Note: the PDK is modified. The flow below ran on IHP SG13G2 with a modified .lib file, in which the cells' delays, pin capacitances and power were randomly rescaled. The results are therefore not those of the original IHP SG13G2. The other PDK files (.lef, .gds, wire RC) are unchanged.

File: config.mk
export PLATFORM = ihp-sg13g2
export DESIGN_NAME = video_pattern_gen
export DESIGN_NICKNAME = d
export VERILOG_FILES = /design/src/rtl/video_pattern_gen.sv
export SDC_FILE = /design/constraint.sdc
export NUM_CORES = 1
export LEC_CHECK = 0
export BUFFER_PORTS_ARGS = -buffer_cell sg13g2_buf_4
export CORE_ASPECT_RATIO = 0.6
export CORE_MARGIN = 24
export CORE_UTILIZATION = 50
export CTS_CLUSTER_SIZE = 4
export DETAILED_ROUTE_END_ITERATION = 6
export GPL_TIMING_DRIVEN = 1
export LIB_FILES = /design/modified/sg13g2_stdcell_typ_1p20V_25C.lib
export PLACE_DENSITY = 0.73
export RECOVER_POWER = 100
export SKIP_LAST_GASP = 1
export SYNTH_ARGS = -nofsm -noshare
export SYNTH_HDL_FRONTEND = slang
export SYNTH_SLANG_ARGS = --single-unit
export TNS_END_PERCENT = 50
File: constraint.sdc
create_clock -name iClk -period 4.5 [get_ports iClk]
set_input_delay 0.225 -clock iClk [delete_from_list [all_inputs] [get_ports iClk]]
set_output_delay 0.225 -clock iClk [all_outputs]
set_load 0.01 [all_outputs]
File: src/rtl/video_pattern_gen.sv
// Pixel-stream source: programmable raster timing with bars/gradient/checker/solid test patterns.
// Optional VIDEO_GEN_SCROLL_EN adds a frame counter (oFrameCount) that scrolls gradient/checker.
module video_pattern_gen #(
  parameter int H_ACTIVE = 640,
  parameter int H_FP     = 16,
  parameter int H_SYNC   = 96,
  parameter int H_BP     = 48,
  parameter int V_ACTIVE = 480,
  parameter int V_FP     = 10,
  parameter int V_SYNC   = 2,
  parameter int V_BP     = 33
) (
  input  logic        iClk,
  input  logic        iRst,
  input  logic        iEnable,
  input  logic [1:0]  iPattern,
  input  logic [23:0] iSolid,
  output logic [7:0]  oR,
  output logic [7:0]  oG,
  output logic [7:0]  oB,
  output logic        oHSync,
  output logic        oVSync,
  output logic        oLineValid,
  output logic        oFrameValid,
  output logic [11:0] oX,
  output logic [11:0] oY,
  output logic        oFrameDone
`ifdef VIDEO_GEN_SCROLL_EN
  ,
  output logic [7:0]  oFrameCount
`endif
);

  localparam int H_TOTAL = H_ACTIVE + H_FP + H_SYNC + H_BP;
  localparam int V_TOTAL = V_ACTIVE + V_FP + V_SYNC + V_BP;

  localparam logic [11:0] H_LAST   = 12'(H_TOTAL - 1);
  localparam logic [11:0] V_LAST   = 12'(V_TOTAL - 1);
  localparam logic [11:0] H_ACT    = 12'(H_ACTIVE);
  localparam logic [11:0] V_ACT    = 12'(V_ACTIVE);
  localparam logic [11:0] HS_START = 12'(H_ACTIVE + H_FP);
  localparam logic [11:0] HS_END   = 12'(H_ACTIVE + H_FP + H_SYNC);
  localparam logic [11:0] VS_START = 12'(V_ACTIVE + V_FP);
  localparam logic [11:0] VS_END   = 12'(V_ACTIVE + V_FP + V_SYNC);

  localparam int BAR_W = H_ACTIVE / 8;
  localparam int BW    = (BAR_W > 1) ? $clog2(BAR_W) : 1;
  localparam logic [BW-1:0] BAR_LAST = BW'(BAR_W - 1);

  typedef enum logic [1:0] {IDLE, RUN, STOP_PENDING} state_t;

  state_t         state, stateNext;
  logic [11:0]    hCnt, hNext, hAdv;
  logic [11:0]    vCnt, vNext, vAdv;
  logic [BW-1:0]  barCnt, barCntNext, barCntAdv;
  logic [2:0]     barIdx, barIdxNext, barIdxAdv;
  logic [1:0]     patReg;
  logic [23:0]    solidReg;
  logic           latch, advance, lastPixel, running;
  logic [7:0]     hScroll;

  logic           lineValid, frameValid, hSyncN, vSyncN;
  logic [23:0]    barRgb, pixRgb;

  assign lastPixel = (hCnt == H_LAST) && (vCnt == V_LAST);
  assign running   = (state != IDLE);

  // Counter advance; the bar sub-counter tracks h so bar selection needs no divider.
  always_comb begin
    hAdv      = hCnt + 12'd1;
    vAdv      = vCnt;
    barCntAdv = barCnt + BW'(1);
    barIdxAdv = barIdx;
    if (hCnt == H_LAST) begin
      hAdv      = '0;
      barCntAdv = '0;
      barIdxAdv = '0;
      vAdv      = (vCnt == V_LAST) ? 12'd0 : vCnt + 12'd1;
    end else if (barCnt == BAR_LAST) begin
      barCntAdv = '0;
      barIdxAdv = barIdx + 3'd1;
    end
  end

  always_comb begin
    stateNext  = state;
    hNext      = hCnt;
    vNext      = vCnt;
    barCntNext = barCnt;
    barIdxNext = barIdx;
    latch      = 1'b0;
    advance    = 1'b0;
    case (state)
      IDLE: begin
        if (iEnable) begin
          stateNext = RUN;
          latch     = 1'b1;
        end
      end
      RUN: begin
        advance = 1'b1;
        if (!iEnable) stateNext = STOP_PENDING;
      end
      STOP_PENDING: begin
        if (iEnable) begin
          stateNext = RUN;
          advance   = 1'b1;
        end else if (lastPixel) begin
          stateNext  = IDLE;
          hNext      = '0;
          vNext      = '0;
          barCntNext = '0;
          barIdxNext = '0;
        end else begin
          advance = 1'b1;
        end
      end
      default: stateNext = IDLE;
    endcase
    if (advance) begin
      hNext      = hAdv;
      vNext      = vAdv;
      barCntNext = barCntAdv;
      barIdxNext = barIdxAdv;
      latch      = lastPixel;
    end
  end

  always_ff @(posedge iClk or posedge iRst) begin
    if (iRst) begin
      state    <= IDLE;
      hCnt     <= '0;
      vCnt     <= '0;
      barCnt   <= '0;
      barIdx   <= '0;
      patReg   <= '0;
      solidReg <= '0;
    end else begin
      state  <= stateNext;
      hCnt   <= hNext;
      vCnt   <= vNext;
      barCnt <= barCntNext;
      barIdx <= barIdxNext;
      if (latch) begin
        patReg   <= iPattern;
        solidReg <= iSolid;
      end
    end
  end

`ifdef VIDEO_GEN_SCROLL_EN
  logic [7:0] fcReg;

  // Advances together with the oFrameDone pulse so the next frame's first pixel sees the new value.
  always_ff @(posedge iClk or posedge iRst) begin
    if (iRst) fcReg <= '0;
    else if (running && lastPixel) fcReg <= fcReg + 8'd1;
  end

  assign oFrameCount = fcReg;
  assign hScroll     = hCnt[7:0] + fcReg;
`else
  assign hScroll = hCnt[7:0];
`endif

  always_comb begin
    lineValid  = (hCnt < H_ACT) && (vCnt < V_ACT);
    frameValid = (vCnt < V_ACT);
    hSyncN     = !((hCnt >= HS_START) && (hCnt < HS_END));
    vSyncN     = !((vCnt >= VS_START) && (vCnt < VS_END));
    // Bar order white..black maps onto inverted index bits: R=~b1, G=~b2, B=~b0.
    barRgb = {{8{~barIdx[1]}}, {8{~barIdx[2]}}, {8{~barIdx[0]}}};
    case (patReg)
      2'd0:    pixRgb = barRgb;
      2'd1:    pixRgb = {hScroll, vCnt[7:0], hCnt[7:0] + vCnt[7:0]};
      2'd2:    pixRgb = (hScroll[5] ^ vCnt[5]) ? 24'hFFFFFF : 24'h000000;
      default: pixRgb = solidReg;
    endcase
    if (!lineValid) pixRgb = '0;
  end

  always_ff @(posedge iClk or posedge iRst) begin
    if (iRst) begin
      oR          <= '0;
      oG          <= '0;
      oB          <= '0;
      oHSync      <= 1'b1;
      oVSync      <= 1'b1;
      oLineValid  <= 1'b0;
      oFrameValid <= 1'b0;
      oX          <= '0;
      oY          <= '0;
      oFrameDone  <= 1'b0;
    end else if (running) begin
      {oR, oG, oB} <= pixRgb;
      oHSync       <= hSyncN;
      oVSync       <= vSyncN;
      oLineValid   <= lineValid;
      oFrameValid  <= frameValid;
      oX           <= hCnt;
      oY           <= vCnt;
      oFrameDone   <= lastPixel;
    end else begin
      oR          <= '0;
      oG          <= '0;
      oB          <= '0;
      oHSync      <= 1'b1;
      oVSync      <= 1'b1;
      oLineValid  <= 1'b0;
      oFrameValid <= 1'b0;
      oX          <= '0;
      oY          <= '0;
      oFrameDone  <= 1'b0;
    end
  end

endmodule

File: ihp-sg13g2_excerpts/config.mk
# Some lines of ihp-sg13g2/config.mk
# The design's config.mk overrides what is set with ?=.
export DONT_USE_CELLS += \
sg13g2_lgcp_1 \
sg13g2_sighold \
sg13g2_slgcp_1 \
sg13g2_dfrbp_2
export CORE_MARGIN ?= 17.5
export PLACE_DENSITY ?= 0.65
export MIN_ROUTING_LAYER    ?= Metal2
export MAX_ROUTING_LAYER    ?= Metal5
File: ihp-sg13g2_excerpts/tech.lef
# Some lines of ihp-sg13g2/lef/sg13g2_tech.lef
LAYER Metal2
  TYPE ROUTING ;
  DIRECTION VERTICAL ;
  PITCH 0.48 ;
  WIDTH 0.20 ;
END Metal2
LAYER Metal3
  TYPE ROUTING ;
  DIRECTION HORIZONTAL ;
  PITCH 0.42 ;
  WIDTH 0.20 ;
END Metal3
LAYER Metal4
  TYPE ROUTING ;
  DIRECTION VERTICAL ;
  PITCH 0.48 ;
  WIDTH 0.20 ;
END Metal4
LAYER Metal5
  TYPE ROUTING ;
  DIRECTION HORIZONTAL ;
  PITCH 0.42 ;
  WIDTH 0.20 ;
END Metal5
# Some lines of ihp-sg13g2/lef/sg13g2_stdcell.lef
SITE CoreSite
  CLASS CORE ;
  SIZE 0.48 BY 3.78 ;
END CoreSite
File: ihp-sg13g2_excerpts/setRC.tcl
# Some lines of ihp-sg13g2/setRC.tcl
# Resistance in kohm and capacitance in pF, per um of wire. Final timing uses extracted values instead.
set_layer_rc -layer Metal2 -resistance 2.53519E-03 -capacitance 1.69121E-04
set_layer_rc -layer Metal3 -resistance 1.54329E-03 -capacitance 1.82832E-04
set_layer_rc -layer Metal4 -resistance 6.31424E-04 -capacitance 1.66454E-04
set_layer_rc -layer Metal5 -resistance 6.84051E-04 -capacitance 8.57431E-05
set_wire_rc -signal -resistance 2.07259E-03 -capacitance 1.73072E-04
set_wire_rc -clock -resistance 2.48603E-03 -capacitance 1.44812E-04
File: ihp-sg13g2_excerpts/modified/cells.lib
/* modified .lib (not the original values) */
/* An excerpt, not the whole library; the values are the modified ones that the flow read. It holds,
   for a selection of cell families, the type with the most total area after synthesis of the first
   run. Some cells of the worst setup path after layout of the first run are included. Delay tables
   are given for some arcs of that path, cut to the rows and columns near its slews and loads. Of an
   arc's conditions, only those that set its delay on the path are kept. The other tables are
   samples, cut to their first index points. Everything else is left out. */
/* /design/modified/sg13g2_stdcell_typ_1p20V_25C.lib (modified) */
library (sg13g2_stdcell_typ_1p20V_25C) {
  delay_model : table_lookup;
  capacitive_load_unit (1,pf);
  leakage_power_unit : "1pW";
  time_unit : "1ns";
  voltage_unit : "1V";
  nom_voltage : 1.2;
  power_lut_template (POWER_7x7ds1) {
    variable_1 : input_transition_time;
    variable_2 : total_output_net_capacitance;
  }
  lu_table_template (TIMING_DELAY_7x7ds1) {
    variable_1 : input_net_transition;
    variable_2 : total_output_net_capacitance;
  }
  power_lut_template (passive_POWER_7x1ds1) {
    variable_1 : input_transition_time;
  }
  cell (sg13g2_a21oi_1) {
    area : 9.072;
    cell_leakage_power : 107.608;
    pin (Y) {
      direction : "output";
      function : "!((A1*A2)+B1)";
      max_capacitance : 0.3;
      timing () {
        related_pin : "A2";
        timing_sense : negative_unate;
        timing_type : combinational;
        cell_fall (TIMING_DELAY_7x7ds1) {
          index_1 ("0.3294, 0.6408");
          index_2 ("0.001, 0.0234");
          values ( \
            "0.11543, 0.256032", \
            "0.15052, 0.337927" \
          );
        }
      }
    }
    pin (A1) {
      direction : "input";
      capacitance : 0.00232072;
      rise_capacitance : 0.00229916;
      fall_capacitance : 0.00234228;
    }
    pin (A2) {
      direction : "input";
      capacitance : 0.00234811;
      rise_capacitance : 0.00238378;
      fall_capacitance : 0.00231243;
    }
    pin (B1) {
      direction : "input";
      capacitance : 0.00221628;
      rise_capacitance : 0.00227058;
      fall_capacitance : 0.002162;
    }
  }
  cell (sg13g2_and2_1) {
    area : 9.072;
    cell_leakage_power : 195.406;
    pin (X) {
      direction : "output";
      function : "(A*B)";
      max_capacitance : 0.3;
      timing () {
        related_pin : "A";
        timing_sense : positive_unate;
        timing_type : combinational;
        cell_rise (TIMING_DELAY_7x7ds1) {
          index_1 ("0.174, 0.3294");
          index_2 ("0.001, 0.0234");
          values ( \
            "0.10765, 0.171176", \
            "0.134519, 0.20067" \
          );
        }
      }
    }
    pin (A) {
      direction : "input";
      capacitance : 0.00272054;
      rise_capacitance : 0.00272248;
      fall_capacitance : 0.00271859;
    }
    pin (B) {
      direction : "input";
      capacitance : 0.00271365;
      rise_capacitance : 0.00277077;
      fall_capacitance : 0.00265653;
    }
  }
  cell (sg13g2_buf_1) {
    area : 7.2576;
    cell_leakage_power : 162.166;
    pin (X) {
      direction : "output";
      function : "A";
      max_capacitance : 0.3;
      timing () {
        related_pin : "A";
        timing_sense : positive_unate;
        timing_type : combinational;
        cell_rise (TIMING_DELAY_7x7ds1) {
          index_1 ("0.0186, 0.0966, 0.174, 0.3294, 0.6408");
          index_2 ("0.0234, 0.039, 0.0648");
          values ( \
            "0.114162, 0.157302, 0.228511", \
            "0.147736, 0.190946, 0.262043", \
            "0.169071, 0.2122, 0.283416", \
            "0.200677, 0.243724, 0.314619", \
            "0.246518, 0.289196, 0.360001" \
          );
        }
      }
    }
    pin (A) {
      direction : "input";
      capacitance : 0.00224076;
      rise_capacitance : 0.0022698;
      fall_capacitance : 0.00221171;
    }
  }
  cell (sg13g2_dfrbpq_1) {
    area : 48.9888;
    cell_leakage_power : 724.933;
    pin (Q) {
      direction : "output";
      function : "IQ";
      max_capacitance : 0.3;
      timing () {
        related_pin : "CLK";
        timing_sense : non_unate;
        timing_type : rising_edge;
        cell_rise (TIMING_DELAY_7x7ds1) {
          index_1 ("0.0186, 0.0966");
          index_2 ("0.0234, 0.039, 0.0648");
          values ( \
            "0.201616, 0.241034, 0.306435", \
            "0.236329, 0.275852, 0.340928" \
          );
        }
      }
    }
    pin (CLK) {
      direction : "input";
      capacitance : 0.00207726;
      rise_capacitance : 0.00222701;
      fall_capacitance : 0.00190255;
      internal_power () {
        rise_power (passive_POWER_7x1ds1) {
          index_1 ("0.0186, 0.0966");
          values ( \
            "0.00651761, 0.00628969" \
          );
        }
      }
    }
    pin (D) {
      direction : "input";
      capacitance : 0.00106471;
      rise_capacitance : 0.00105715;
      fall_capacitance : 0.00107229;
    }
    pin (RESET_B) {
      direction : "input";
      capacitance : 0.00381499;
      rise_capacitance : 0.00382244;
      fall_capacitance : 0.00380879;
    }
    ff (IQ,IQN) {
      clear : "RESET_B'";
      clocked_on : "CLK";
      next_state : "D";
    }
  }
  cell (sg13g2_inv_1) {
    area : 5.4432;
    cell_leakage_power : 58.593;
    pin (Y) {
      direction : "output";
      function : "!(A)";
      max_capacitance : 0.3;
      timing () {
        related_pin : "A";
        timing_sense : negative_unate;
        timing_type : combinational;
        cell_rise (TIMING_DELAY_7x7ds1) {
          index_1 ("0.0186, 0.0966, 0.174");
          index_2 ("0.001, 0.0234");
          values ( \
            "0.024472, 0.101027", \
            "0.0474017, 0.151581", \
            "0.0588566, 0.191626" \
          );
        }
      }
    }
    pin (A) {
      direction : "input";
      capacitance : 0.00260938;
      rise_capacitance : 0.00265647;
      fall_capacitance : 0.0025623;
    }
  }
  cell (sg13g2_mux2_1) {
    area : 18.144;
    cell_leakage_power : 332.558;
    pin (X) {
      direction : "output";
      function : "(!S*A0)+(S*A1)";
      max_capacitance : 0.3;
      timing () {
        related_pin : "S";
        timing_sense : negative_unate;
        timing_type : combinational;
        when : "(A0 * !A1)";
        cell_fall (TIMING_DELAY_7x7ds1) {
          index_1 ("0.174, 0.3294, 0.6408");
          index_2 ("0.001, 0.0234, 0.039");
          values ( \
            "0.135286, 0.181407, 0.206886", \
            "0.156647, 0.202834, 0.228243", \
            "0.187892, 0.234095, 0.25957" \
          );
        }
      }
      internal_power () {
        related_pin : "S";
        rise_power (POWER_7x7ds1) {
          index_1 ("0.0186, 0.0966, 0.174");
          index_2 ("0.001, 0.0234, 0.039");
          values ( \
            "0.00653527, 0.00680931, 0.00682911", \
            "0.00646951, 0.00672965, 0.00677169", \
            "0.00644705, 0.00665621, 0.00670056" \
          );
        }
      }
    }
    pin (A0) {
      direction : "input";
      capacitance : 0.00264152;
      rise_capacitance : 0.00268186;
      fall_capacitance : 0.00260118;
    }
    pin (A1) {
      direction : "input";
      capacitance : 0.00274038;
      rise_capacitance : 0.00278056;
      fall_capacitance : 0.0027002;
    }
    pin (S) {
      direction : "input";
      capacitance : 0.00479779;
      rise_capacitance : 0.00484176;
      fall_capacitance : 0.00475383;
    }
  }
  cell (sg13g2_nand2_1) {
    area : 7.2576;
    cell_leakage_power : 82.8705;
    pin (Y) {
      direction : "output";
      function : "!(A*B)";
      max_capacitance : 0.3;
      internal_power () {
        related_pin : "B";
        rise_power (POWER_7x7ds1) {
          index_1 ("0.0186, 0.0966, 0.174");
          index_2 ("0.001, 0.0234, 0.039");
          values ( \
            "0.00205242, 0.00220766, 0.00218169", \
            "0.00189191, 0.00206443, 0.00206989", \
            "0.00201432, 0.00199954, 0.00203859" \
          );
        }
      }
    }
    pin (A) {
      direction : "input";
      capacitance : 0.00323224;
      rise_capacitance : 0.00327896;
      fall_capacitance : 0.00318553;
    }
    pin (B) {
      direction : "input";
      capacitance : 0.00333549;
      rise_capacitance : 0.00346755;
      fall_capacitance : 0.00320342;
    }
  }
  cell (sg13g2_nand4_1) {
    area : 10.8864;
    pin (Y) {
      direction : "output";
      function : "!(A*B*C*D)";
      max_capacitance : 0.3;
      timing () {
        related_pin : "A";
        timing_sense : negative_unate;
        timing_type : combinational;
        cell_fall (TIMING_DELAY_7x7ds1) {
          index_1 ("0.0186, 0.0966");
          index_2 ("0.001, 0.0234, 0.039");
          values ( \
            "0.0422852, 0.174795, 0.265449", \
            "0.06163, 0.199431, 0.290424" \
          );
        }
      }
    }
    pin (A) {
      direction : "input";
      capacitance : 0.00321555;
      rise_capacitance : 0.00325077;
      fall_capacitance : 0.00318033;
    }
    pin (B) {
      direction : "input";
      capacitance : 0.00337158;
      rise_capacitance : 0.00347982;
      fall_capacitance : 0.00326333;
    }
    pin (C) {
      direction : "input";
      capacitance : 0.00339256;
      rise_capacitance : 0.00351503;
      fall_capacitance : 0.00327009;
    }
    pin (D) {
      direction : "input";
      capacitance : 0.00335926;
      rise_capacitance : 0.00349582;
      fall_capacitance : 0.00322271;
    }
  }
  cell (sg13g2_nor2_1) {
    area : 7.2576;
    cell_leakage_power : 64.6803;
    pin (Y) {
      direction : "output";
      function : "!(A+B)";
      max_capacitance : 0.3;
    }
    pin (A) {
      direction : "input";
      capacitance : 0.00258458;
      rise_capacitance : 0.00256035;
      fall_capacitance : 0.0026088;
    }
    pin (B) {
      direction : "input";
      capacitance : 0.0024812;
      rise_capacitance : 0.00254385;
      fall_capacitance : 0.00241854;
    }
  }
  cell (sg13g2_nor4_1) {
    area : 10.8864;
    pin (Y) {
      direction : "output";
      function : "!(A+B+C+D)";
      max_capacitance : 0.3;
      timing () {
        related_pin : "C";
        timing_sense : negative_unate;
        timing_type : combinational;
        cell_rise (TIMING_DELAY_7x7ds1) {
          index_1 ("0.0186, 0.0966, 0.174");
          index_2 ("0.001, 0.0234");
          values ( \
            "0.0829867, 0.309866", \
            "0.103331, 0.331829", \
            "0.117765, 0.352638" \
          );
        }
      }
    }
    pin (A) {
      direction : "input";
      capacitance : 0.00253874;
      rise_capacitance : 0.00250954;
      fall_capacitance : 0.00256793;
    }
    pin (B) {
      direction : "input";
      capacitance : 0.00255255;
      rise_capacitance : 0.00254479;
      fall_capacitance : 0.0025603;
    }
    pin (C) {
      direction : "input";
      capacitance : 0.00252648;
      rise_capacitance : 0.00253824;
      fall_capacitance : 0.00251471;
    }
    pin (D) {
      direction : "input";
      capacitance : 0.0024077;
      rise_capacitance : 0.00248579;
      fall_capacitance : 0.00232962;
    }
  }
  cell (sg13g2_o21ai_1) {
    area : 9.072;
    cell_leakage_power : 186.161;
    pin (Y) {
      direction : "output";
      function : "!((A1+A2)*B1)";
      max_capacitance : 0.3;
      timing () {
        related_pin : "A2";
        timing_sense : negative_unate;
        timing_type : combinational;
        cell_rise (TIMING_DELAY_7x7ds1) {
          index_1 ("0.0186, 0.0966, 0.174");
          index_2 ("0.039, 0.0648");
          values ( \
            "0.258989, 0.400886", \
            "0.287773, 0.429765", \
            "0.315966, 0.457989" \
          );
        }
      }
    }
    pin (A1) {
      direction : "input";
      capacitance : 0.00256238;
      rise_capacitance : 0.00263278;
      fall_capacitance : 0.00249198;
    }
    pin (A2) {
      direction : "input";
      capacitance : 0.00253886;
      rise_capacitance : 0.00268093;
      fall_capacitance : 0.00239678;
    }
    pin (B1) {
      direction : "input";
      capacitance : 0.00243932;
      rise_capacitance : 0.00250771;
      fall_capacitance : 0.00237093;
    }
  }
  cell (sg13g2_or3_1) {
    area : 12.7008;
    cell_leakage_power : 95.0999;
    pin (X) {
      direction : "output";
      function : "(A+B+C)";
      max_capacitance : 0.3;
      timing () {
        related_pin : "A";
        timing_sense : positive_unate;
        timing_type : combinational;
        cell_rise (TIMING_DELAY_7x7ds1) {
          index_1 ("0.0186, 0.0966, 0.174");
          index_2 ("0.001, 0.0234");
          values ( \
            "0.0438984, 0.089894", \
            "0.0717006, 0.117964", \
            "0.0906025, 0.137609" \
          );
        }
      }
    }
    pin (A) {
      direction : "input";
      capacitance : 0.0022051;
      rise_capacitance : 0.00221409;
      fall_capacitance : 0.00219611;
    }
    pin (B) {
      direction : "input";
      capacitance : 0.00214849;
      rise_capacitance : 0.00217972;
      fall_capacitance : 0.00211725;
    }
    pin (C) {
      direction : "input";
      capacitance : 0.00204262;
      rise_capacitance : 0.00212448;
      fall_capacitance : 0.00196076;
    }
  }
  cell (sg13g2_xnor2_1) {
    area : 14.5152;
    cell_leakage_power : 241.511;
    pin (Y) {
      direction : "output";
      function : "!(A^B)";
      max_capacitance : 0.3;
      timing () {
        related_pin : "A";
        timing_sense : non_unate;
        timing_type : combinational;
        cell_rise (TIMING_DELAY_7x7ds1) {
          index_1 ("0.0186, 0.0966, 0.174");
          index_2 ("0.001, 0.0234");
          values ( \
            "0.055484, 0.190143", \
            "0.0835766, 0.222955", \
            "0.101028, 0.251294" \
          );
        }
      }
    }
    pin (A) {
      direction : "input";
      capacitance : 0.00539692;
      rise_capacitance : 0.00542878;
      fall_capacitance : 0.00536506;
    }
    pin (B) {
      direction : "input";
      capacitance : 0.00488478;
      rise_capacitance : 0.00490523;
      fall_capacitance : 0.00486433;
    }
  }
}
(results with the modified .lib)
Word-level counts from Yosys, hierarchy flattened --
Index checks and enable logic that the tools add are counted.
Word-level totals: register bits 115, input bits 29, output and inout port bits 53, logic and storage cells 104
Cells by class: $add $sub $neg 5, $lt $le $gt $ge 6, eq/ne operators 13, mux-type cells 44, bitwise gates (word level) 4, reductions and logical operators 15
Operator list (count):
- two-way mux 12 bit | 10
- one-hot mux 24 bit (3 select lines) | 1
- two-way mux 24 bit | 2
- two-way mux 7 bit | 6
- adder 12 x 1 -> 12 bit (second input constant) | 2
- == test 12 x 10 -> 1 bit (second input constant) | 2
- less-than comparator 12 x 10 -> 1 bit (second input constant) | 2
- less-than comparator 12 x 9 -> 1 bit (second input constant) | 2
- two-way mux 8 bit | 3
- two-way mux 3 bit | 6
- >= comparator 12 x 10 -> 1 bit (second input constant) | 1
- >= comparator 12 x 9 -> 1 bit (second input constant) | 1
- two-way mux 1 bit | 10
- adder 8 bit | 1
- two-way mux 2 bit | 4
- AND reduction 4 bit | 2
- adder 7 x 1 -> 7 bit (second input constant) | 1
- == test 7 bit (second input constant) | 1
- one-hot mux 2 bit (3 select lines) | 1
- AND reduction 3 bit | 2
- nonzero test 2 bit | 3
- == test 2 x 1 -> 1 bit (second input constant) | 2
- == test 2 bit (second input constant) | 2
- logical AND 1 bit | 4
- 10 further kinds | 16

Logic depth before layout (Yosys ltp) --
Gate-level depths: netlist of the first run.
word-level depth 7, depth in mapped cells 10

Worst setup path before layout of the first run --
Ideal clock, no wire load.
path type reg-to-reg, from register hCnt[7], to register solidReg[0], library setup time 0.107 ns, arrival time 1.102 ns, required time 4.393 ns, slack 3.291 ns, stages on the path, launching flop included 11, buffers on the path 4, cells stage by stage dfrbpq_1 -> buf_8 -> nand2b_1 -> or4_1 -> buf_2 -> nor4_2 -> a21oi_1 -> o21ai_1 -> buf_8 -> buf_16 -> mux2_1
Between the ends: longest elaborated chain between the ends 6
Ends and longest elaborated chain:
- start: declaration | RTL line 53 | logic [11:0] hCnt, hNext, hAdv;
- start signal: assignment | RTL line 140 | hCnt <= hNext;
- == test 12 x 10 -> 1 bit * | RTL line 65 | assign lastPixel = (hCnt == H_LAST) && (vCnt == V_LAST);
- logical AND 1 bit * | RTL line 65
- two-way mux 1 bit | RTL line 108 | end else if (lastPixel) begin
- two-way mux 1 bit | RTL line 105 | if (iEnable) begin
- one-hot mux 1 bit (2 select lines) | RTL line 93 | case (state)
- two-way mux 1 bit * | RTL line 120 | if (advance) begin
- end signal: assignment | RTL line 146 | solidReg <= iSolid;
- end: declaration | RTL line 58 | logic [23:0] solidReg;
Every way passes the cells marked *; elsewhere a longest branch is shown, timed or not. A chain may end at the register's enable or synchronous reset.

Worst setup path after layout of the first run --
from register vCnt[3], to register patReg[0]
Between the ends: longest elaborated chain between the ends 6
Ends and longest elaborated chain:
- start: declaration | RTL line 54 | logic [11:0] vCnt, vNext, vAdv;
- start signal: assignment | RTL line 141 | vCnt <= vNext;
- == test 12 x 10 -> 1 bit * | RTL line 65
- logical AND 1 bit * | RTL line 65
- two-way mux 1 bit | RTL line 108
- two-way mux 1 bit | RTL line 105
- one-hot mux 1 bit (2 select lines) | RTL line 93
- two-way mux 1 bit * | RTL line 120
- end signal: assignment | RTL line 145 | patReg <= iPattern;
- end: declaration | RTL line 57 | logic [1:0] patReg;
Marks and branches as above.

Use of the excerpt's cells after synthesis of the first run --
Instances and area:
- dfrbpq_1 | count 115, total area 5633.7 sq um
- mux2_1 | count 42, total area 762.0 sq um
- nand2_1 | count 54, total area 391.9 sq um
- xnor2_1 | count 27, total area 391.9 sq um
- nor2_1 | count 43, total area 312.1 sq um
- a21oi_1 | count 34, total area 308.4 sq um
- o21ai_1 | count 31, total area 281.2 sq um
- buf_1 | count 22, total area 159.7 sq um
- inv_1 | count 19, total area 103.4 sq um
- nand4_1 | count 8, total area 87.1 sq um
- and2_1 | count 8, total area 72.6 sq um
- nor4_1 | count 4, total area 43.5 sq um
- or3_1 | count 2, total area 25.4 sq um
- other types (20) | count 103, total area 1291.7 sq um
- total | count 512, total area 9864.8 sq um

Slew, load and delay along the final worst setup path of the first run --
Extracted parasitics: loads include the wires, and delays are computed at the effective capacitance, not at the whole load.
Start of the path: path type reg-to-reg, clock arrival at the launching flip-flop 0.3559 ns
Arcs:
- dfrbpq_1 | pins CLK->Q, edges rise->rise, input wire delay 0.0000 ns, input transition 0.0224 ns, fanout 8, load capacitance 0.0464 pF, arc delay 0.2613 ns, output arrival 0.6172 ns
- and2_1 | pins A->X, edges rise->rise, input wire delay 0.0005 ns, input transition 0.1754 ns, fanout 2, load capacitance 0.0081 pF, arc delay 0.1281 ns, output arrival 0.7458 ns
- nand4_1 | pins A->Y, edges rise->fall, input wire delay 0.0000 ns, input transition 0.0441 ns, fanout 2, load capacitance 0.0084 pF, arc delay 0.0929 ns, output arrival 0.8388 ns
- nor4_1 | pins C->Y, edges fall->rise, input wire delay 0.0001 ns, input transition 0.0961 ns, fanout 4, load capacitance 0.0220 pF, arc delay 0.3171 ns, output arrival 1.1559 ns
- a21oi_1 | pins A2->Y, edges rise->fall, input wire delay 0.0003 ns, input transition 0.3494 ns, fanout 1, load capacitance 0.0033 pF, arc delay 0.1322 ns, output arrival 1.2885 ns
- o21ai_1 | pins A2->Y, edges fall->rise, input wire delay 0.0000 ns, input transition 0.0781 ns, fanout 7, load capacitance 0.0519 pF, arc delay 0.3508 ns, output arrival 1.6393 ns
- buf_1 | pins A->X, edges rise->rise, input wire delay 0.0012 ns, input transition 0.4222 ns, fanout 5, load capacitance 0.0289 pF, arc delay 0.2291 ns, output arrival 1.8696 ns
- buf_1 | pins A->X, edges rise->rise, input wire delay 0.0003 ns, input transition 0.1246 ns, fanout 5, load capacitance 0.0310 pF, arc delay 0.1762 ns, output arrival 2.0460 ns
- buf_1 | pins A->X, edges rise->rise, input wire delay 0.0002 ns, input transition 0.1309 ns, fanout 7, load capacitance 0.0452 pF, arc delay 0.2168 ns, output arrival 2.2631 ns
- mux2_1 | pins S->X, edges rise->fall, input wire delay 0.0008 ns, input transition 0.1875 ns, fanout 1, load capacitance 0.0030 pF, arc delay 0.1412 ns, output arrival 2.4051 ns
End of the path: arrival time 2.4051 ns, required time 4.7471 ns, slack 2.3420 ns

(results with the modified .lib)
==> metrics.md, run 1 <==
| Metric | Value |
|---|---|
| HP Class | in -> reg |
| Die footprint | roughly 0.036 mm^2 |
| Crit-path cells | and2_1 > nand4_1 > nor4_1 > a21oi_1 > o21ai_1 > buf_1 > buf_1 > buf_1 > mux2_1 |
| Headroom to the max-slew limit | 0.829 |
| Clock Power Share | 0.467 |
| Clock-pin slew on the worst setup and hold paths | 20 ps |
| Critical path's largest stage delay | about 350 ps |
| Top delay family on crit path | buffers and inverters |
| Worst-skew pair later-pin latency | about 360 ps |
| IO Pins | ~80 |
| Compound-gate portion of the synthesized area | 0.0750 |
| Pins over their fanout limit | 1 |
| Final hold vios | 0 |
| Drt wl/cell | a little under 30 um |
| Post-CTS Resized | 0 |
| DP HPWL | 14400 um |
| Buffers on Ports | 81 |
| Max_cap viols | 0 |
| Largest family of logic cells by synthesized area | simple AND/OR/NAND/NOR gates |
| Leakage power | slightly below 600 nW |
| Logic pwr share | 0.152 |
| # H-tree levels | 5 |
| Initial Util | 0.515 |
| Critical path startpoint category | register |
| Power density over the cells | 223 mW/mm^2 |
| Mapped Area | 0.00986 mm^2 |
| Hold_ws | 25.7 ps |
| Setup Total Neg Slack | 0 ps |
| Top-count cell post-synth | dfrbpq_1 |
| Nets | 690 |
| Routed wire length | between 15000 and 20000 um |
| Vias in the first global route | approximately 4300 |
| Final Skew | ~11 ps |
| Pre-antenna DRT Iters | 4 |
| Mean Syn Cell Area | 19.3 um^2 |
| Pins Over Slew Limit | 0 |
| All-Layer GR Usage | 0.0737 |
| CP max-delay cell | o21ai_1 |
| Tap Count | 0 |
| Synth area leader | dfrbpq_1 |
| GP Congestion | ~0.51 |
| Synth unique cells | 33 |
| RSZ-0062 raised after global routing | false |
| Tmin final | 2160 ps |
| Fmax | ~460 MHz |
| Xor/xnor share of the synthesized area | 0.0544 |
| Top_reg_cell synth | dfrbpq_1 |
| Crit-path max FO | 8 |
| Status | finished, violations left |
| Sequential group share of total power | 0.381 |
| Syn Nets | 541 |
| WS Path Type | reg -> reg |
| VDD IR max | between 3000 and 4000 uV |
| CTS root buf | buf_8 |
| Top cell type's share of synthesized area | 0.571 |
| P_int | about 2 mW |
| Total gr overflow | 0 |
| Bufs on Longest Clock Path | 3 |
| Total chip power | about 2.7 mW |
| Simple-gate share of the synthesized area | 0.155 |
| Area grow syn2layout | 24.8% |
| Area after DPL | ~0.011 mm^2 |
| Top cells by count, synth | dfrbpq_1 (115), nand2_1 (54), nor2_1 (43) |
| Ant. Diodes | 0 |
| Seq/Total Area, Yosys | 0.571 |
| Post-synthesis cell count | 512 |
| First-pass GRT wire length | about 30000 um |
| Area of the multi-input gates | between 0.003 and 0.004 mm^2 |
| Nature of the critical path endpoint | register |
| Clk sinks | about 120 |
| TritonCTS Buffers | 49 |
| Routed vias/inst | approximately 6.1 |
| Final Cell Area | 0.0123 mm^2 |
| Non-Filler Instances | 672 |
| Worst Path Required | between 4000 and 5000 ps |
| Share of layout cells above drive strength 1 | 0.112 |
| # setup viols final | 0 |
| Storage cell area | approximately 0.0056 mm^2 |
| Failing checks | fanout limit |
| Final period utilization | 0.480 |
| CORE AREA | approximately 0.019 mm^2 |
| Worst slew pin tran | around 430 ps |
| Initial drt markers | between 200 and 300 |
| Dpl cells | approximately 600 |
| CTS tree | built |
| Ranking of synthesized cells by area | dfrbpq_1 (57%), mux2_1 (7.7%), nand2_1 (4.0%), xnor2_1 (4.0%), nor2_1 (3.2%) |
| WP buf/inv | 3 |
| Fill count | approximately 910 |
| Worst path arrival time | roughly 2400 ps |
| Largest net degree at the start of global routing | 17 |
| Die Span Y | between 150 and 200 um |
| Sw Share | 0.259 |
| Post-CTS Setup Inserts | 0 |
| Row count | 28 |
| Seq cells post-synth | 115 |
| Synth warnings | 1 |
| DRT antenna net count | 0 |
| Multiplexer share of the synthesized area | 0.0772 |
| Die X | approximately 230 um |
| DR DRC count | 0 |
| Switch Pwr | around 0.71 mW |
| Worst path most repeated cell | buf_1 |
| Initial antenna violation count | 0 |
| Via count | slightly above 4000 |
-- state kept, by name (all words and copies together), names as in the netlist, 7 cells and up --
register / cells
oY: 12
oB: 8
hCnt: 12
oG: 8
vCnt: 12
solidReg: 24
oR: 8
barCnt: 7
oX: 12
-- power by group through the flow --
stage / clock (mW) / combinational [mW] / sequential, mW
finish: 1.28 / 0.417 / 1.05
global route: 1.36 / 0.470 / 1.06
floorplan: 0 / 0.295 / 1.03
global placement: 0 / 0.438 / 1.05
CTS: 1.29 / 0.453 / 1.05
detailed placement: 0 / 0.446 / 1.06
-- cells in the final DEF (no fill, tap or decap), types with 10 or more instances in the layout --
| cell type | instances |
|---|---|
| inv_1 | 19 |
| buf_4 | 26 |
| xnor2_1 | 27 |
| o21ai_1 | 31 |
| nor2b_1 | 23 |
| buf_16 | 16 |
| mux2_1 | 42 |
| dlygate4sd2_1 | 11 |
| buf_8 | 33 |
| nor2_1 | 43 |
| dfrbpq_1 | 115 |
| xor2_1 | 10 |
| buf_1 | 105 |
| a21oi_1 | 34 |
| dlygate4sd3_1 | 14 |
| nand3_1 | 13 |
| nand2_1 | 54 |
-- cell families (layout without fill, tap and decap cells) --
| group | after synthesis | after routing |
|---|---|---|
| xor gates and xnor gates | 37 | 37 |
| DFF | 115 | 115 |
| muxes | 42 | 42 |
| and+or+nand+nor | 177 | 177 |
| buffers and inverters | 64 | 224 |
| AOI/OAI and AO/OA | 77 | 77 |
-- repair_timing --
item,CTS,global route
hold buffers,3,11
setup endpoints to repair,0,0
endpoints found under the hold margin,3,11
-- per-layer routing --
layer / vias up / routed length (um) / track usage
Metal5: - / 0 / 0
Metal4: 0 / 290 / 0.000623
Metal3: 63 / 9680 / 0.132
Metal1: 2113 / - / -
Metal2: 1892 / 9630 / 0.166
-- metrics by stage --
step	worst slack [ps]	util
after detailed placement	2540	0.566
final	2340	0.643
after global placement	2620	0.566
after floorplan	2350	-
after CTS	2500	0.652
after global routing	2200	0.643
-- worst reg2reg max path: stages, from the launching register on --
cell and delay, ps:
dfrbpq_1 260, and2_1 130, nand4_1 90, nor4_1 320
a21oi_1 130, o21ai_1 350, buf_1 230, buf_1 180
buf_1 220, mux2_1 140
-- layout make-up --
cell class | instances | share of cell area
Clock buffer | 62 | 0.130
Inverter | 19 | 0.00840
Multi-Input combinational cell | 333 | 0.288
Sequential cell | 115 | 0.458
Timing Repair Buffer | 143 | 0.116
-- final timing paths --
kind / startpoint / to / slack, ps / cells after the start
max: vCnt[3] / patReg[0] / 2340 / 9
min: iSolid[9] / solidReg[9] / 30 / 2
max reg2reg: vCnt[3] / patReg[0] / 2340 / 9
min reg2reg: barCnt[1] / barCnt[1] / 260 / 2
max in group asynchronous: iRst / oY[3] / 3040 / 8
min in group asynchronous: iRst / solidReg[8] / 280 / 2
No activity file was read; power rests on OpenSTA's default activity.
==> run 2, diff against run 1 <==
--- a/config.mk
+++ b/config.mk
@@ -13,7 +13,7 @@
 export DETAILED_ROUTE_END_ITERATION = 6
 export GPL_TIMING_DRIVEN = 1
 export LIB_FILES = /design/modified/sg13g2_stdcell_typ_1p20V_25C.lib
-export PLACE_DENSITY = 0.73
+export PLACE_DENSITY = 0.76
 export RECOVER_POWER = 100
 export SKIP_LAST_GASP = 1
 export SYNTH_ARGS = -nofsm -noshare
==> constraint.sdc (replaced) <==
create_clock -name iClk -period 1.92 [get_ports iClk]
set_input_delay 0.096 -clock iClk [delete_from_list [all_inputs] [get_ports iClk]]
set_output_delay 0.096 -clock iClk [all_outputs]
set_load 0.01 [all_outputs]
(results with the modified .lib)
==> metrics.md, run 2 (synthesis gave the netlist of run 1 again) <==
| Metric | Value |
|---|---|
| # H-tree levels | 5 (unchanged) |
| Die Span Y | 157 um (unchanged) |
| Final Cell Area | 0.0126 mm^2 (was 0.0123 mm^2) |
| Pins Over Slew Limit | 0 (unchanged) |
| Total gr overflow | 0 (unchanged) |
| IO Pins | 82 (unchanged) |
| Ant. Diodes | 0 (unchanged) |
| Reg-to-Reg End | solidReg[11] (was patReg[0]) |
| Initial Util | 0.515 (unchanged) |
| CORE AREA | 0.0192 mm^2 (unchanged) |
| R2r setup slk | 200 ps (was 2340 ps) |
| Critical path startpoint category | register (unchanged) |
| End of the worst hold path | state[1] (was solidReg[9]) |
| Non-Filler Instances | 689 (was 672) |
| GP Congestion | 0.506 (was 0.510) |
| Worst Path Required | 2180 ps (was 4750 ps) |
| Via count | 4159 (was 4068) |
| Hold_ws | 233 ps (was 25.7 ps) |
| RSZ-0062 raised after global routing | false (unchanged) |
| Worst slew pin tran | 460 ps (was 430 ps) |
| Setup Total Neg Slack | 0 ps (unchanged) |
| Bufs on Longest Clock Path | 3 (unchanged) |
| Post-CTS Setup Inserts | 0 (unchanged) |
| Initial drt markers | 227 (was 281) |
| Max FFs per register | 24 (unchanged) |
| Clk sinks | 115 (unchanged) |
| Crit-path max FO | 8 (unchanged) |
| Share of layout cells above drive strength 1 | 0.115 (was 0.112) |
| TritonCTS Buffers | 49 (unchanged) |
| Area grow syn2layout | 27.5% (was 24.8%) |
| Initial antenna violation count | 0 (unchanged) |
| CTS tree | built (unchanged) |
| Final Skew | 29.7 ps (was 11.1 ps) |
| Dpl cells | 600 (was 596) |
| DR DRC count | 0 (unchanged) |
| Most frequent cells in the layout | dfrbpq_1 (115), buf_1 (105), nand2_1 (54) (unchanged) |
| Nature of the critical path endpoint | register (unchanged) |
| DRT antenna net count | 0 (unchanged) |
| Tmin final | 1720 ps (was 2160 ps) |
| Die X | 229 um (unchanged) |
| Drt wl/cell | 28.5 um (was 29.2 um) |
| Cts hold-fix bufs | 27 (was 3) |
| Tap Count | 0 (unchanged) |
| Final period utilization | 0.896 (was 0.480) |
| Worst-skew pair later-pin latency | 370 ps (was 360 ps) |
| Hold Startpoint | iEnable (was iSolid[9]) |
| Routed wire length | 19600 um (about the same) |
| Clock-pin slew on the worst setup and hold paths | 20 ps (about the same) |
| Leakage power | 577 nW (was 581 nW) |
| Nets | 707 (was 690) |
| Largest net degree at the start of global routing | 17 (unchanged) |
| Reg2Reg Depth | 7 (was 9) |
| Routed vias/inst | 6.04 (was 6.05) |
| Max_cap viols | 0 (unchanged) |
| Headroom to the max-slew limit | 0.817 (was 0.829) |
| Failing checks | fanout limit (unchanged) |
| WS Path Type | reg -> reg (unchanged) |
| VDD IR max | 5580 uV (was 3500 uV) |
| Pins over their fanout limit | 1 (unchanged) |
| CTS root buf | buf_8 (unchanged) |
| Die footprint | 0.0360 mm^2 (unchanged) |
| Row count | 28 (unchanged) |
| Largest Register | solidReg (unchanged) |
| All-Layer GR Usage | 0.0760 (was 0.0737) |
| DP HPWL | 14300 um (was 14400 um) |
| Area after DPL | 0.0109 mm^2 (was 0.0108 mm^2) |
| Hold Path Depth | 3 (was 2) |
| Total chip power | 6.45 mW (was 2.74 mW) |
| Post-CTS Resized | 0 (unchanged) |
| Buffers on Ports | 81 (unchanged) |
| Final hold vios | 0 (unchanged) |
| First-pass GRT wire length | 30800 um (was 29800 um) |
| Status | finished, violations left (unchanged) |
| Leading cell type in the layout, fill and taps excluded | dfrbpq_1 (unchanged) |
| Vias in the first global route | 4424 (was 4334) |
| Worst r2r src | vCnt[3] (unchanged) |
| # setup viols final | 0 (unchanged) |
| Pre-antenna DRT Iters | 4 (unchanged) |
| Fmax | 581 MHz (was 463 MHz) |
| Worst path arrival time | 1980 ps (was 2410 ps) |
| HP Class | in -> reg (unchanged) |
| Power density over the cells | 512 mW/mm^2 (was 223 mW/mm^2) |
[run 2: changes by cell type in the layout (fill, tap and decap cells not counted)]
cell,change
nor4_2,+1
buf_2,+2
dlygate4sd3_1,+13
buf_4,+1
nor4_1,-1
dlygate4sd2_1,+1
[run 2: final cells by class]
| class | count | area [um^2] |
|---|---|---|
| clock buffers | 62 | 1600 |
| fillers | 867 | 6570 |
| inverters | 19 | 103 |
| multi-input cells | 333 | 3550 |
| flip-flops and latches | 115 | 5630 |
| repair buffers | 160 | 1690 |
[run 2: metrics by stage]
step	utilization	setup WS, ps
finish	0.657	199
global route	0.657	39.7
CTS	0.674	249
detailed placement	0.568	275
global placement	0.568	332
floorplan	-	711
[run 2: worst max path at each step]
stage / from / cells past startpoint / slack (ps) / endpoint
4_1_cts: hCnt[10] / 7 / 250 / solidReg[8]
2_1_floorplan: hCnt[7] / 10 / 710 / solidReg[0]
3_5_place_dp: hCnt[10] / 7 / 270 / solidReg[8]
3_3_place_gp: hCnt[10] / 7 / 330 / patReg[1]
6_report: vCnt[3] / 7 / 200 / solidReg[11]
5_1_grt: vCnt[6] / 7 / 40 / solidReg[6]
[run 2: report_power, final]
part	total [mW]	internal (mW)	switching, mW
Sequential	2.46	2.26	0.198
Clock	3.00	2.11	0.893
Combinational	0.989	0.418	0.571
[run 2: routing by layer]
| metal | share of wire | GRT usage | vias to the layer above | wire [um] |
|---|---|---|---|---|
| Metal1 | - | - | 2145 | - |
| Metal2 | 0.50 | 0.178 | 1935 | 9770 |
| Metal3 | 0.48 | 0.131 | 77 | 9460 |
| Metal4 | 0.021 | 0.000249 | 2 | 404 |
| Metal5 | 0.000051 | 0 | - | 1 |
[run 2: critical path: stages, from the launching register on]
cell and delay (ps):
dfrbpq_1 260, and2_1 130, nand4_1 110, nor4_2 200, a21oi_1 110, o21ai_1 370
buf_1 280, mux2_1 150
==> run 3, diff against run 2 <==
--- a/config.mk
+++ b/config.mk
@@ -14,7 +14,6 @@
 export GPL_TIMING_DRIVEN = 1
 export LIB_FILES = /design/modified/sg13g2_stdcell_typ_1p20V_25C.lib
 export PLACE_DENSITY = 0.76
-export RECOVER_POWER = 100
 export SKIP_LAST_GASP = 1
 export SYNTH_ARGS = -nofsm -noshare
 export SYNTH_HDL_FRONTEND = slang
(results with the modified .lib)
==> metrics.md, run 3 (synthesis gave the netlist of run 1 again) <==
| Metric | Value |
|---|---|
| First-pass GRT wire length | 30800 um (unchanged) |
| Bufs on Longest Clock Path | 3 (unchanged) |
| Critical path startpoint category | register (unchanged) |
| DP HPWL | 14300 um (unchanged) |
| Final period utilization | 0.878 (was 0.896) |
| VDD IR max | 5590 uV (was 5580 uV) |
| Fmax | 593 MHz (was 581 MHz) |
| Tmin final | 1690 ps (was 1720 ps) |
| Worst r2r src | hCnt[10] (was vCnt[3]) |
| Non-Filler Instances | 689 (unchanged) |
| Routed vias/inst | 6.02 (was 6.04) |
| Crit-path max FO | 8 (unchanged) |
| Worst path arrival time | 1930 ps (was 1980 ps) |
| Max_cap viols | 0 (unchanged) |
| Final Cell Area | 0.0129 mm^2 (was 0.0126 mm^2) |
| TritonCTS Buffers | 49 (unchanged) |
| Setup Total Neg Slack | 0 ps (unchanged) |
| Clk sinks | 115 (unchanged) |
| Final Skew | 31.7 ps (was 29.7 ps) |
| # setup viols final | 0 (unchanged) |
| Reg2Reg Depth | 7 (unchanged) |
| Worst Path Required | 2160 ps (was 2180 ps) |
| CTS tree | built (unchanged) |
| Routed wire length | 19600 um (about the same) |
| Die X | 229 um (unchanged) |
| DR DRC count | 0 (unchanged) |
| Final hold vios | 0 (unchanged) |
| DRT antenna net count | 0 (unchanged) |
| CORE AREA | 0.0192 mm^2 (unchanged) |
| Initial antenna violation count | 0 (unchanged) |
| Ant. Diodes | 0 (unchanged) |
| Leakage power | 576 nW (was 577 nW) |
| Status | finished, violations left (unchanged) |
| CTS root buf | buf_8 (unchanged) |
| R2r setup slk | 230 ps (was 200 ps) |
| Initial Util | 0.515 (unchanged) |
| Most frequent cells in the layout | dfrbpq_1 (115), buf_4 (81), buf_1 (61) (was dfrbpq_1 (115), buf_1 (105), nand2_1 (54)) |
| Clock-pin slew on the worst setup and hold paths | 20 ps (about the same) |
| Share of layout cells above drive strength 1 | 0.202 (was 0.115) |
| Total gr overflow | 0 (unchanged) |
| Die Span Y | 157 um (unchanged) |
| Row count | 28 (unchanged) |
| Initial drt markers | 197 (was 227) |
| Buffers on Ports | 81 (unchanged) |
| Cts hold-fix bufs | 27 (unchanged) |
| Via count | 4148 (was 4159) |
| Worst-skew pair later-pin latency | 370 ps (about the same) |
| Leading cell type in the layout, fill and taps excluded | dfrbpq_1 (unchanged) |
| GP Congestion | 0.506 (unchanged) |
| Drt wl/cell | 28.5 um (about the same) |
| IO Pins | 82 (unchanged) |
| Post-CTS Resized | 0 (unchanged) |
| Failing checks | fanout limit (unchanged) |
| Tap Count | 0 (unchanged) |
| Vias in the first global route | 4424 (unchanged) |
| Largest net degree at the start of global routing | 17 (unchanged) |
| Dpl cells | 600 (unchanged) |
| Largest Register | solidReg (unchanged) |
| WS Path Type | reg -> reg (unchanged) |
| All-Layer GR Usage | 0.0760 (unchanged) |
| # H-tree levels | 5 (unchanged) |
| Worst slew pin tran | 466 ps (was 460 ps) |
| Area after DPL | 0.0109 mm^2 (unchanged) |
| Reg-to-Reg End | solidReg[8] (was solidReg[11]) |
| Headroom to the max-slew limit | 0.814 (was 0.817) |
| RSZ-0062 raised after global routing | false (unchanged) |
| Pre-antenna DRT Iters | 4 (unchanged) |
| Max FFs per register | 24 (unchanged) |
| HP Class | in -> async (was in -> reg) |
| Power density over the cells | 507 mW/mm^2 (was 512 mW/mm^2) |
| Nets | 707 (unchanged) |
| Post-CTS Setup Inserts | 0 (unchanged) |
| Nature of the critical path endpoint | register (unchanged) |
| Die footprint | 0.0360 mm^2 (unchanged) |
| Pins Over Slew Limit | 0 (unchanged) |
| Area grow syn2layout | 30.9% (was 27.5%) |
| Pins over their fanout limit | 1 (unchanged) |
[run 3: changes by cell type in the layout (fill, tap and decap cells not counted), sizes merged]
cell / change
buf: +12
dlygate4sd2: -12
[run 3: area by class of cell]
class | count | area, um^2
Multi-Input combinational cell | 333 | 3570
Inverter | 19 | 105
Sequential cell | 115 | 5630
Timing Repair Buffer | 160 | 2000
Fill cell | 840 | 6240
Clock buffer | 62 | 1600
[run 3: report_power, final]
group,internal [mW],switching [mW]
registers,2.26,0.210
clock network,2.11,0.895
logic,0.496,0.572
[run 3: worst max path at each step]
stage               cells past startpoint     start     endpoint  slack [ps]
floorplan                              10   hCnt[7]  solidReg[0]         710
global placement                        7  hCnt[10]    patReg[1]         330
detailed placement                      7  hCnt[10]  solidReg[8]         270
CTS                                     7  hCnt[10]  solidReg[8]         250
global route                            7   vCnt[6]  solidReg[6]          40
finish                                  7  hCnt[10]  solidReg[8]         230
[run 3: per-layer routing]
metal	routed length [um]	GRT usage	share of wire
Metal5	0	0	0
Metal4	549	0.000249	0.028
Metal3	9470	0.131	0.48
Metal2	9590	0.178	0.49
[run 3: per-stage QoR]
step                total power [mW]  setup slack [ps]  hold slack (ps)   util
floorplan                       3.10               711              144      -
global placement                3.47               332              225  0.568
detailed placement              3.51               275              227  0.568
CTS                             6.56               249             85.9  0.674
global route                    6.90              38.4             91.3  0.674
finish                          6.54               234             91.5  0.674
[run 3: critical path, stage by stage, from the launching register on]
cell	delay, ps
dfrbpq_1	180
nor2_1	120
nand4_1	170
nor4_2	220
a21oi_1	110
o21ai_1	380
buf_2	250
mux2_1	130
